===== config.mk =====
export PLATFORM = asap7
export DESIGN_NAME = spi_master
export DESIGN_NICKNAME = d
export VERILOG_FILES = /design/src/rtl/spi_master.sv
export SDC_FILE = /design/constraint.sdc
export NUM_CORES = 1
export LEC_CHECK = 0
export BUFFER_PORTS_ARGS = -buffer_cell BUFx2_ASAP7_75t_R
export CORE_MARGIN = 1
export CORE_UTILIZATION = 54
export CORNER = BC
export CTS_BUF_LIST = BUFx2_ASAP7_75t_R
export DETAILED_ROUTE_END_ITERATION = 10
export PLACE_DENSITY = 0.8
export SETUP_SLACK_MARGIN = 50.0
export SLEW_MARGIN = 20
export SYNTH_ARGS = -nofsm -noshare
export SYNTH_HDL_FRONTEND = slang
export SYNTH_SLANG_ARGS = --single-unit

===== constraint.sdc =====
# times in ps, capacitances in fF
create_clock -name clk -period 180 [get_ports clk]
set_input_delay 27 -clock clk [delete_from_list [all_inputs] [get_ports clk]]
set_output_delay 27 -clock clk [all_outputs]
set_load 5 [all_outputs]

===== src/rtl/spi_master.sv =====
// spi_master: single-clock SPI initiator, fixed-width MSB-first full-duplex.
// Ports: start/tx_data in; busy/done/rx_data out; sclk/cs/mosi out, miso in.
// Option: SPI_MASTER_LOOPBACK_EN adds loopback (sample mosi instead of miso).
module spi_master #(
  parameter logic CPOL                        = 1'b0,
  parameter logic CPHA                        = 1'b0,
  parameter logic CHIP_SELECT_ACTIVE_POLARITY = 1'b0,
  parameter int   TRANSFER_WIDTH              = 8,
  parameter int   CLK_DIV                     = 2
) (
  input  logic                      clk,
  input  logic                      rst,
  input  logic                      start,
  input  logic [TRANSFER_WIDTH-1:0] tx_data,
`ifdef SPI_MASTER_LOOPBACK_EN
  input  logic                      loopback,
`endif
  output logic                      busy,
  output logic                      done,
  output logic [TRANSFER_WIDTH-1:0] rx_data,
  output logic                      sclk,
  output logic                      cs,
  output logic                      mosi,
  input  logic                      miso
);

  localparam int W  = TRANSFER_WIDTH;
  localparam int DW = (CLK_DIV > 1) ? $clog2(CLK_DIV) : 1;
  localparam int EW = $clog2(2 * W + 1);
  localparam logic [DW-1:0] DIV_LAST  = DW'(CLK_DIV - 1);
  localparam logic [EW-1:0] EDGE_LAST = EW'(2 * W - 1);

  typedef enum logic [2:0] {
    IDLE,
    LEAD,
    SHIFT,
    TRAIL,
    GAP
  } state_t;

  state_t         state;
  state_t         state_nx;
  logic [DW-1:0]  div_cnt;
  logic [EW-1:0]  edge_cnt;
  logic [W-1:0]   tx_sr;
  logic [W-1:0]   rx_sr;
  logic           cs_act;
  logic           mosi_en;
  logic           tick;
  logic           accept;
  logic           lead;
  logic           edge_step;
  logic           sample_bit;

  assign tick      = (div_cnt == DIV_LAST);
  assign accept    = (state == IDLE) && start;
  assign lead      = ~edge_cnt[0];
  assign edge_step = tick && ((state == LEAD) || (state == SHIFT));
  assign busy      = (state != IDLE);
  assign cs        = cs_act ? CHIP_SELECT_ACTIVE_POLARITY
                            : ~CHIP_SELECT_ACTIVE_POLARITY;
  // CPHA=1 keeps mosi low until the first leading edge via mosi_en
  assign mosi      = cs_act & mosi_en & tx_sr[W-1];

`ifdef SPI_MASTER_LOOPBACK_EN
  logic lb_q;
  assign sample_bit = lb_q ? mosi : miso;
`else
  assign sample_bit = miso;
`endif

  always_ff @(posedge clk or negedge rst) begin
    if (!rst) state <= IDLE;
    else      state <= state_nx;
  end

  always_comb begin
    state_nx = state;
    unique case (state)
      IDLE:  if (start) state_nx = LEAD;
      LEAD:  if (tick) state_nx = SHIFT;
      SHIFT: if (tick && (edge_cnt == EDGE_LAST)) state_nx = TRAIL;
      TRAIL: if (tick) state_nx = GAP;
      GAP:   if (tick) state_nx = IDLE;
      default: state_nx = IDLE;
    endcase
  end

  always_ff @(posedge clk or negedge rst) begin
    if (!rst) begin
      div_cnt  <= '0;
      edge_cnt <= '0;
      tx_sr    <= '0;
      rx_sr    <= '0;
      rx_data  <= '0;
      done     <= 1'b0;
      sclk     <= CPOL;
      cs_act   <= 1'b0;
      mosi_en  <= 1'b0;
`ifdef SPI_MASTER_LOOPBACK_EN
      lb_q     <= 1'b0;
`endif
    end else begin
      done <= 1'b0;
      if (accept) begin
        tx_sr    <= tx_data;
        rx_sr    <= '0;
        div_cnt  <= '0;
        edge_cnt <= '0;
        sclk     <= CPOL;
        cs_act   <= 1'b1;
        mosi_en  <= ~CPHA;
`ifdef SPI_MASTER_LOOPBACK_EN
        lb_q     <= loopback;
`endif
      end else if (state != IDLE) begin
        div_cnt <= tick ? '0 : div_cnt + 1'b1;
        if (edge_step) begin
          sclk     <= ~sclk;
          edge_cnt <= edge_cnt + 1'b1;
          // sample edge: leading for CPHA=0, trailing for CPHA=1
          if (lead ^ CPHA)
            rx_sr <= {rx_sr[W-2:0], sample_bit};
          if (lead && CPHA) begin
            mosi_en <= 1'b1;
            if (edge_cnt != '0) tx_sr <= tx_sr << 1;
          end
          if (!lead && !CPHA)
            tx_sr <= tx_sr << 1;
        end
        if ((state == TRAIL) && tick) begin
          cs_act  <= 1'b0;
          mosi_en <= 1'b0;
          done    <= 1'b1;
          rx_data <= rx_sr;
        end
      end
    end
  end

endmodule


==> results.sh, run 1 <==
export IMPL_wl_m2_um=178
export IMPL_portBuffers=24
export IMPL_period_needed_ps=184
export IMPL_slew_headroom=0.625
export IMPL_insertedDiodeCount=0
export IMPL_gr_usage_all_layers=0.0763
export IMPL_synth_largest_area_cell="DFFASRHQNx1"
export IMPL_worstPathRequired_ps=153
export IMPL_grt_ovfl_total=0
export IMPL_cts_tree="done"
export IMPL_cts_buffers=5
export IMPL_routedWlPerCell_um=1.44
export IMPL_vias=1994
export IMPL_p_total_w=0.00204
export IMPL_maxCapViolCount=0
export IMPL_fmax_mhz=5420
export IMPL_path_clk_slew_ps=23
export IMPL_wl_m3_um=252
export IMPL_p_leak_nw=20.7
export IMPL_hold_viol=0
export IMPL_floorplan_initialDensity=0.553
export IMPL_ys_async_sr_fraction=1.00
export IMPL_setup_viol=10
export IMPL_wl_m4_um=47
export IMPL_synthTopCellsByArea="DFFASRHQNx1, NAND2x1, INVx1, OA21x2, AO221x1"
export IMPL_place_inst=300
export IMPL_violations="setup timing"
export IMPL_yosys_warnings=1
export IMPL_n_fill_cell=241
export IMPL_synth_area_per_cell_um2=0.144
export IMPL_p_per_area_nw_per_um2=54300
export IMPL_vias_per_cell=5.76
export IMPL_syn_to_final_growth_pct=37.1
export IMPL_final_nets=306
export IMPL_vdd_ir_drop_max_mv=9.89
export IMPL_first_pass_iters=2
export IMPL_core_area_um2=49.7
export IMPL_yosys_top_cells_count="INVx1, DFFASRHQNx1, NAND2x1"
export IMPL_drc=0
export IMPL_dieArea_um2=83.4
export IMPL_holdBufCountCts=0
export IMPL_synth_most_common_cell="INVx1"
export IMPL_arrival_ps=157
export IMPL_cp_max_fo=3
export IMPL_syn_cell_area_um2=27.5
export IMPL_cts_sinks=36
export IMPL_ant_nets=0
export IMPL_tightest_slew_ps=120
export IMPL_grt_pass1_vias=1859
export IMPL_cpPeakStageDelay_ps=49
export IMPL_grt_pass1_wl_um=834
export IMPL_cts_path_max_buffers=2
export IMPL_io_pins=25
export IMPL_grt_start_max_net_pins=37
export IMPL_drtIter0Drc=17
export IMPL_min_path_type="in2async"
export IMPL_period_share=1.02
export IMPL_cp_start_kind="flop"
export IMPL_ys_ff_latch=36
export IMPL_die_h_um=9.13
export IMPL_critPathCaptureType="primary output"
export IMPL_rows=26
export IMPL_skew_ps=3.01
export IMPL_drive_gt1_frac=0.463
export IMPL_final_cell_count_no_fill=346
export IMPL_worstSetupPathType="reg2out"
export IMPL_cts_root_buf="BUFx2"
export IMPL_status="finished, violations left"
export IMPL_final_util=0.758
export IMPL_path_buf_inv=4
export IMPL_dp_hpwl_um=301
export IMPL_gp_congestion=0.515
export IMPL_syn_inst=191
export IMPL_slowest_stage="DFFASRHQNx1"
export IMPL_slew_viol_final=0
export IMPL_synthFlopType="DFFASRHQNx1"
export IMPL_crit_chain="BUFx6f > AND3x4 > BUFx6f > INVx4 > BUFx6f"
export IMPL_synth_cell_types=28
export IMPL_worst_slack_ps=-4.47
export IMPL_ys_seq_area_frac=0.497
export IMPL_h_tree_depth=2
export IMPL_rsz0062_at_grt="yes"
export IMPL_place_ws_ps=4.07
export IMPL_worst_path_dominant_cell_family="flip-flops"
export IMPL_die_w_um=9.13
export IMPL_synth_top_area_frac=0.497
export IMPL_wl_um=498
export IMPL_insertion_delay_ps=38
export IMPL_crit_top_cell="BUFx6f"
per-layer routing:
metal | global-route usage | vias up | part of all wire
M1 | - | 781 | -
M2 | 0.173 | 1074 | 0.36
M3 | 0.145 | 120 | 0.51
M4 | 0.0216 | 19 | 0.094
M5 | 0.0355 | 0 | 0.040
M6 | 0 | 0 | 0
M7 | 0 | - | 0
placed cells by master (no fill, tap or decap), types with 2 or more instances in the layout:
cell and n:
AND2x2 4, AND3x1 2, AND3x4 2, AND4x1 2
AO21x1 2, AO221x1 7, AOI21x1 3, BUFx2 19
BUFx3 44, BUFx6f 14, DFFASRHQNx1 36, INVx1 35
INVx2 4, NAND2x1 19, NAND2x2 6, OA211x2 8
OA21x2 15, OAI21x1 4, OR2x2 9, OR3x1 2
OR4x1 5, TIEHIx1 36, XNOR2x2 3
layout make-up:
cell class	count	area, µm²	area share
Sequential cell	36	13.6	0.363
Multi-Input combinational cell	103	11.4	0.303
Timing Repair Buffer	73	7.22	0.192
Inverter	39	1.79	0.0476
Tie cell	36	1.57	0.0418
Tap cell	52	1.52	0.0403
Clock buffer	6	0.437	0.0116
Clock inverter	1	0.0583	0.00155
worst paths after layout:
| kind | end | slack [ps] | depth (start not counted) | start |
|---|---|---|---|---|
| min | tx_sr[3]$_DFFE_PN0P_ | 5 | 1 | rst |
| max reg2reg | tx_sr[2]$_DFFE_PN0P_ | -4 | 6 | state[0]$_DFFE_PN0P_ |
| min reg2reg | tx_sr[0]$_DFFE_PN0P_ | 48 | 2 | tx_sr[0]$_DFFE_PN0P_ |
| max in group asynchronous | edge_cnt[4]$_DFFE_PN0P_ | 149 | 1 | rst |
| min in group clk | rx_sr[0]$_DFFE_PN0P_ | 7 | 2 | miso |
| max | busy | -4 | 5 | state[0]$_DFFE_PN0P_ |
report_power, final:
| part | total (W) | leakage, nW | switching [W] | internal, W |
|---|---|---|---|---|
| sequential | 0.000592 | 4.18 | 0.0000941 | 0.000498 |
| clock | 0.000141 | 0.294 | 0.0000943 | 0.0000464 |
| combinational | 0.00131 | 16.3 | 0.000576 | 0.000734 |
| total | 0.00204 | 20.7 | 0.000765 | 0.00128 |
state kept, by name (all words and copies together), names as in the netlist:
signal	cells
div_cnt	1
done	1
edge_cnt	5
mosi_en	1
rx_data	8
rx_sr	8
sclk	1
state	3
tx_sr	8
cell families (layout without fill, tap and decap cells):
kind of cell / after synthesis / count (layout) / synth area share
and+or+nand+nor: 55 / 56 / 0.181
other: 1 / 36 / 0.00159
DFF: 36 / 36 / 0.497
AOI/OAI and AO/OA: 42 / 42 / 0.177
buffers and inverters: 52 / 119 / 0.114
xor gates and xnor gates: 5 / 5 / 0.0297
per-stage QoR:
stage	setup TNS (ps)	hold WS [ps]	instance area (µm²)
2_1_floorplan	0	10.1	29.5
3_3_place_gp	0	42.5	32.2
3_5_place_dp	0	42.6	32.2
4_1_cts	-8.19	6.67	36.3
5_1_grt	-88.6	3.74	37.6
6_report	-32.3	4.79	37.6
repair_timing:
action	4_1_cts	5_1_grt
endpoints found under the setup margin	49	49
setup buffers	25	8
pin swaps	13	7
gates resized for setup	32	14
endpoints found under the hold margin	0	0
gates cloned	6	0
Note: power is estimated with default switching activity, not from simulation.
==> inputs of run 2 (changes only) <==
CORE_UTILIZATION = 64   (was 54)
PLACE_DENSITY = 0.89   (was 0.8)
SLEW_MARGIN = default   (was 20)
clock period = 228 ps   (was 180 ps; I/O delays follow)
==> run 2 against run 1 <==
Effect of this change: the flow now finishes without violations; clock power shrank 14%; global-route usage grew 0.59 points; combinational power shrank 36%; non-clock buffer count shrank 25; cell count shrank 8.7%.
==> results.sh, run 2 (synthesis results as in run 1) <==
export IMPL_cts_sinks=36
export IMPL_final_util=0.847
export IMPL_cts_tree="done"
export IMPL_grt_busiest_layer="M2"
export IMPL_grt_pass1_vias=1706
export IMPL_p_int_w=0.000867
export IMPL_vias=1926
export IMPL_wl_um=467
export IMPL_dp_hpwl_um=289
export IMPL_vdd_ir_drop_max_mv=14.0
export IMPL_insertion_delay_ps=39
export IMPL_gr_usage_all_layers=0.0823
export IMPL_routedWlPerCell_um=1.48
export IMPL_pwr_share_comb=0.586
export IMPL_tightest_slew_ps=112
export IMPL_rows=23
export IMPL_seqPwrFrac=0.330
export IMPL_use_m2=0.186
export IMPL_floorplan_initialDensity=0.682
export IMPL_period_needed_ps=184
export IMPL_p_total_w=0.00144
export IMPL_drtIter0Drc=72
export IMPL_p_leak_nw=17.0
export IMPL_timing_hold_ws_ps=10.0
export IMPL_cts_path_max_buffers=2
export IMPL_syn_to_final_growth_pct=24.2
export IMPL_p_sw_w=0.000571
export IMPL_grt_ovfl_total=0
export IMPL_swShare=0.397
export IMPL_slew_headroom=0.649
export IMPL_drc=0
export IMPL_layout_commonest_cell="INVx1"
export IMPL_first_pass_iters=4
export IMPL_crit_chain="BUFx6f > XNOR2x1 > OR5x1 > XOR2x2 > AND2x2"
export IMPL_globalRoutem4Util=0.0272
export IMPL_p_per_area_nw_per_um2=42200
export IMPL_path_buf_inv=1
export IMPL_worstSetupPathType="reg2reg"
export IMPL_p_clk_frac=0.085
export IMPL_final_cell_mix="INVx1, DFFASRHQNx1, TIEHIx1, BUFx2, NAND2x1"
export IMPL_cp_start_kind="flop"
export IMPL_h_tree_depth=2
export IMPL_portBuffers=24
export IMPL_grt_start_max_net_pins=37
export IMPL_dieArea_um2=73.1
export IMPL_rsz0062_at_grt="yes"
export IMPL_largestRegisters="rx_data (8), rx_sr (8), tx_sr (8)"
export IMPL_final_setup_tns_ps=0
export IMPL_cpPeakStageDelay_ps=47
export IMPL_setup_viol=0
export IMPL_cp_max_fo=8
export IMPL_maxCapViolCount=0
export IMPL_gp_congestion=0.488
export IMPL_period_share=0.807
export IMPL_cts_buffers=5
export IMPL_final_cell_count_no_fill=316
export IMPL_worst_path_dominant_cell_family="simple AND/OR/NAND/NOR gates"
export IMPL_die_w_um=8.55
export IMPL_core_area_um2=40.2
export IMPL_insertedDiodeCount=0
export IMPL_slowest_stage="DFFASRHQNx1"
export IMPL_worstPathRequired_ps=255
export IMPL_cts_root_buf="BUFx2"
export IMPL_n_fill_cell=173
export IMPL_path_clk_slew_ps=26
export IMPL_place_inst=287
export IMPL_final_nets=281
export IMPL_status="completed"
export IMPL_fmax_mhz=5440
export IMPL_critPathCaptureType="flop"
export IMPL_ant_nets=0
export IMPL_grt_use_m3=0.158
export IMPL_min_path_type="in2async"
export IMPL_grt_pass1_wl_um=733
export IMPL_slew_viol_final=0
export IMPL_hold_viol=0
export IMPL_skew_ps=4.17
export IMPL_holdBufCountCts=0
export IMPL_drive_gt1_frac=0.389
export IMPL_arrival_ps=211
export IMPL_io_pins=25
export IMPL_vias_per_cell=6.09
export IMPL_die_h_um=8.55
==> run 2: cell count changes in the layout (fill, tap and decap cells not counted), sizes merged <==
cell,delta
AND4,-1
INV,+2
AO21,+1
BUF,-26
==> run 2: power by group through the flow <==
stage	Combinational (W)	Sequential (W)	Clock [W]
after floorplan	0.000656	0.000464	0
after global placement	0.000661	0.000499	0
after detailed placement	0.000669	0.000500	0
after CTS	0.000794	0.000470	0.000121
after global routing	0.000875	0.000478	0.000130
final	0.000842	0.000474	0.000121
==> run 2: per-stage QoR <==
step | worst slack, ps | area (µm²)
global placement | 33.7 | 31.0
detailed placement | 33.9 | 31.0
finish | 44.0 | 34.1
CTS | 47.6 | 33.2
global route | 41.5 | 34.1
floorplan | 50.3 | 29.0
==> run 2: worst reg2reg max path, stage by stage, from the launching register on <==
cell and delay, ps:
DFFASRHQNx1 47, BUFx6f 19, XNOR2x1 21, OR5x1 43, XOR2x2 28, AND2x2 14
==> run 2: final cells by class <==
cell class	instances	area, µm²	area share
flip-flops and latches	36	13.6	0.400
multi-input cells	103	11.1	0.324
repair buffers	48	4.17	0.122
inverters	39	1.74	0.0509
tie cells	36	1.57	0.0462
well taps	46	1.34	0.0393
clock buffers	5	0.365	0.0107
clock inverters	3	0.219	0.00641
==> run 2: path summary, 6_finish.rpt <==
kind                                 startpoint                 endpoint  slack [ps]  cells past startpoint
max in group asynchronous                   rst     tx_sr[5]$_DFFE_PN0P_         194                      1
max                        state[0]$_DFFE_PN0P_  edge_cnt[2]$_DFFE_PN0P_          44                      5
min                                         rst   rx_data[4]$_DFFE_PN0P_          10                      1
max reg2reg                state[0]$_DFFE_PN0P_  edge_cnt[2]$_DFFE_PN0P_          44                      5
min reg2reg                 mosi_en$_DFFE_PN0P_      mosi_en$_DFFE_PN0P_          43                      1
min in group clk                           miso     rx_sr[0]$_DFFE_PN0P_          12                      2
==> run 2: repair_timing <==
action                                  4_1_cts  5_1_grt
gates cloned                                  0        2
pin swaps                                     3       11
setup buffers                                15        4
hold endpoints to repair                      0        0
endpoints found under the setup margin       28       30
resized for setup                            10       11
==> run 2: metal layers <==
layer | up-vias | routed length [µm]
M7 | - | 0
M6 | 0 | 0
M5 | 0 | 19
M4 | 21 | 50
M3 | 139 | 244
M2 | 1036 | 153
M1 | 730 | -
==> inputs of run 3 (changes only) <==
CORE_UTILIZATION = 60   (was 64)
PLACE_DENSITY = 0.84   (was 0.89)
clock period = 180 ps   (was 228 ps; I/O delays follow)
==> run 3 against run 2 <==
Effect of this change: the run now ends with setup timing unresolved; first-iteration DRC count fell by 15%; count of clock-buffer cells in the layout rose by 1; critical path depth rose by 1; global-route usage rose by 0.54 points; critical path type unchanged; setup slack got worse by 48 ps.
==> results.sh, run 3 (synthesis results as in run 1) <==
export IMPL_status="finished, violations left"
export IMPL_violations="setup timing"
export IMPL_arrival_ps=209
export IMPL_final_setup_tns_ps=-33.6
export IMPL_wl_m3_um=269
export IMPL_slew_viol_final=0
export IMPL_worst_slack_ps=-4.31
export IMPL_skew_ps=4.46
export IMPL_wl_m2_um=166
export IMPL_hold_viol=0
export IMPL_h_tree_depth=2
export IMPL_vdd_ir_drop_max_mv=10.3
export IMPL_drtIter0Drc=61
export IMPL_cts_sinks=36
export IMPL_setup_viol=16
export IMPL_timing_rr_end="rx_sr[4]$_DFFE_PN0P_"
export IMPL_worst_path_dominant_cell_family="flip-flops"
export IMPL_crit_chain="BUFx3 > XNOR2x1 > OR4x1 > BUFx6f > NAND2x1 > OA211x2"
export IMPL_wl_um=529
export IMPL_grt_pass1_vias=1909
export IMPL_largestRegisters="rx_data (8), rx_sr (8), tx_sr (8)"
export IMPL_p_per_area_nw_per_um2=55700
export IMPL_wl_m4_um=67
export IMPL_p_leak_nw=20.0
export IMPL_floorplan_initialDensity=0.633
export IMPL_gr_usage_all_layers=0.0877
export IMPL_fmax_mhz=5430
export IMPL_cp_start_kind="flop"
export IMPL_final_cell_mix="BUFx3, DFFASRHQNx1, TIEHIx1, INVx1, NAND2x1"
export IMPL_dp_hpwl_um=307
export IMPL_period_needed_ps=184
export IMPL_vias_per_cell=6.01
export IMPL_maxCapViolCount=0
export IMPL_cts_root_buf="BUFx2"
export IMPL_slowest_stage="DFFASRHQNx1"
export IMPL_design_area_um2=37.3
export IMPL_path_buf_inv=2
export IMPL_core_area_um2=43.4
export IMPL_vias=2078
export IMPL_tightest_slew_ps=118
export IMPL_place_ws_ps=4.17
export IMPL_worstPathRequired_ps=205
export IMPL_dieArea_um2=76.8
export IMPL_timing_hold_ws_ps=2.42
export IMPL_die_h_um=8.76
export IMPL_period_share=1.02
export IMPL_cts_tree="done"
export IMPL_rows=24
export IMPL_grt_pass1_wl_um=853
export IMPL_worst_r2r_path_depth=6
export IMPL_insertedDiodeCount=0
export IMPL_dpl_cell_area_um2=32.1
export IMPL_insertion_delay_ps=39
export IMPL_cp_max_fo=8
export IMPL_routedWlPerCell_um=1.53
export IMPL_io_pins=25
export IMPL_gp_congestion=0.488
export IMPL_path_clk_slew_ps=24
export IMPL_rsz0062_at_grt="yes"
export IMPL_r2r_slack_ps=-4
export IMPL_first_pass_iters=4
export IMPL_portBuffers=24
export IMPL_grt_ovfl_total=0
export IMPL_drc=0
export IMPL_die_w_um=8.76
export IMPL_syn_to_final_growth_pct=35.7
export IMPL_drive_gt1_frac=0.463
export IMPL_worstSetupPathType="reg2reg"
export IMPL_cpPeakStageDelay_ps=50
export IMPL_reg2reg_from="state[1]$_DFFE_PN0P_"
export IMPL_final_nets=309
export IMPL_critPathCaptureType="flop"
export IMPL_cts_path_max_buffers=2
export IMPL_final_util=0.859
export IMPL_grt_start_max_net_pins=37
export IMPL_cts_buffers=5
export IMPL_min_path_type="in2async"
export IMPL_ant_nets=0
export IMPL_slew_headroom=0.632
export IMPL_layout_commonest_cell="BUFx3"
run 3: cell types whose count changed in the layout (fill, tap and decap cells not counted), sizes merged:
| cell | delta |
|---|---|
| BUF | +29 |
| AO21 | -1 |
| INV | -1 |
| AND4 | +1 |
run 3: per-stage QoR:
| stage | instances | total power, W |
|---|---|---|
| CTS | 337 | 0.00197 |
| detailed placement | 297 | 0.00156 |
| global placement | 297 | 0.00155 |
| floorplan | 226 | 0.00146 |
| global route | 346 | 0.00213 |
| finish | 346 | 0.00207 |
run 3: worst register-to-register path, stage by stage, from the launching register on:
cell         delay, ps
DFFASRHQNx1         50
BUFx3               19
XNOR2x1             19
OR4x1               32
BUFx6f              20
NAND2x1             11
OA211x2             21
run 3: report_power, final:
part	internal, W	switching (W)	total, W
clock	0.0000494	0.000101	0.000151
combinational	0.000742	0.000590	0.00133
sequential	0.000498	0.0000935	0.000592
total	0.00129	0.000785	0.00207
run 3: area by class of cell:
class	instances	area [µm²]
well taps	48	1.40
clock buffers	6	0.437
clock inverters	2	0.131
tie cells	36	1.57
fillers	172	6.12
inverters	39	1.79
flip-flops and latches	36	13.6
repair buffers	76	7.04
multi-input cells	103	11.2
run 3: worst max-delay path by stage:
stage                         startpoint  cells after the start                   end
floorplan           state[1]$_DFFE_PN0P_                      7  rx_sr[5]$_DFFE_PN0P_
global placement    state[0]$_DFFE_PN0P_                      6  tx_sr[3]$_DFFE_PN0P_
detailed placement  state[0]$_DFFE_PN0P_                      6  tx_sr[4]$_DFFE_PN0P_
CTS                 state[0]$_DFFE_PN0P_                      5                  busy
global route        state[1]$_DFFE_PN0P_                      6  rx_sr[4]$_DFFE_PN0P_
finish              state[1]$_DFFE_PN0P_                      6  rx_sr[4]$_DFFE_PN0P_
run 3: repair_timing:
action                                  CTS  global route
hold buffers                              0             0
pin swaps                                 9             7
resized for setup                        28             7
setup buffers                            25             9
cloned                                    7             0
endpoints found under the setup margin   49            49
run 3: layer usage:
layer,up-vias,track usage,share of wire
M1,787,-,-
M2,1102,0.192,0.31
M3,164,0.174,0.51
M4,25,0.0279,0.13
M5,0,0.0370,0.049
M6,0,0,0
M7,-,0,0
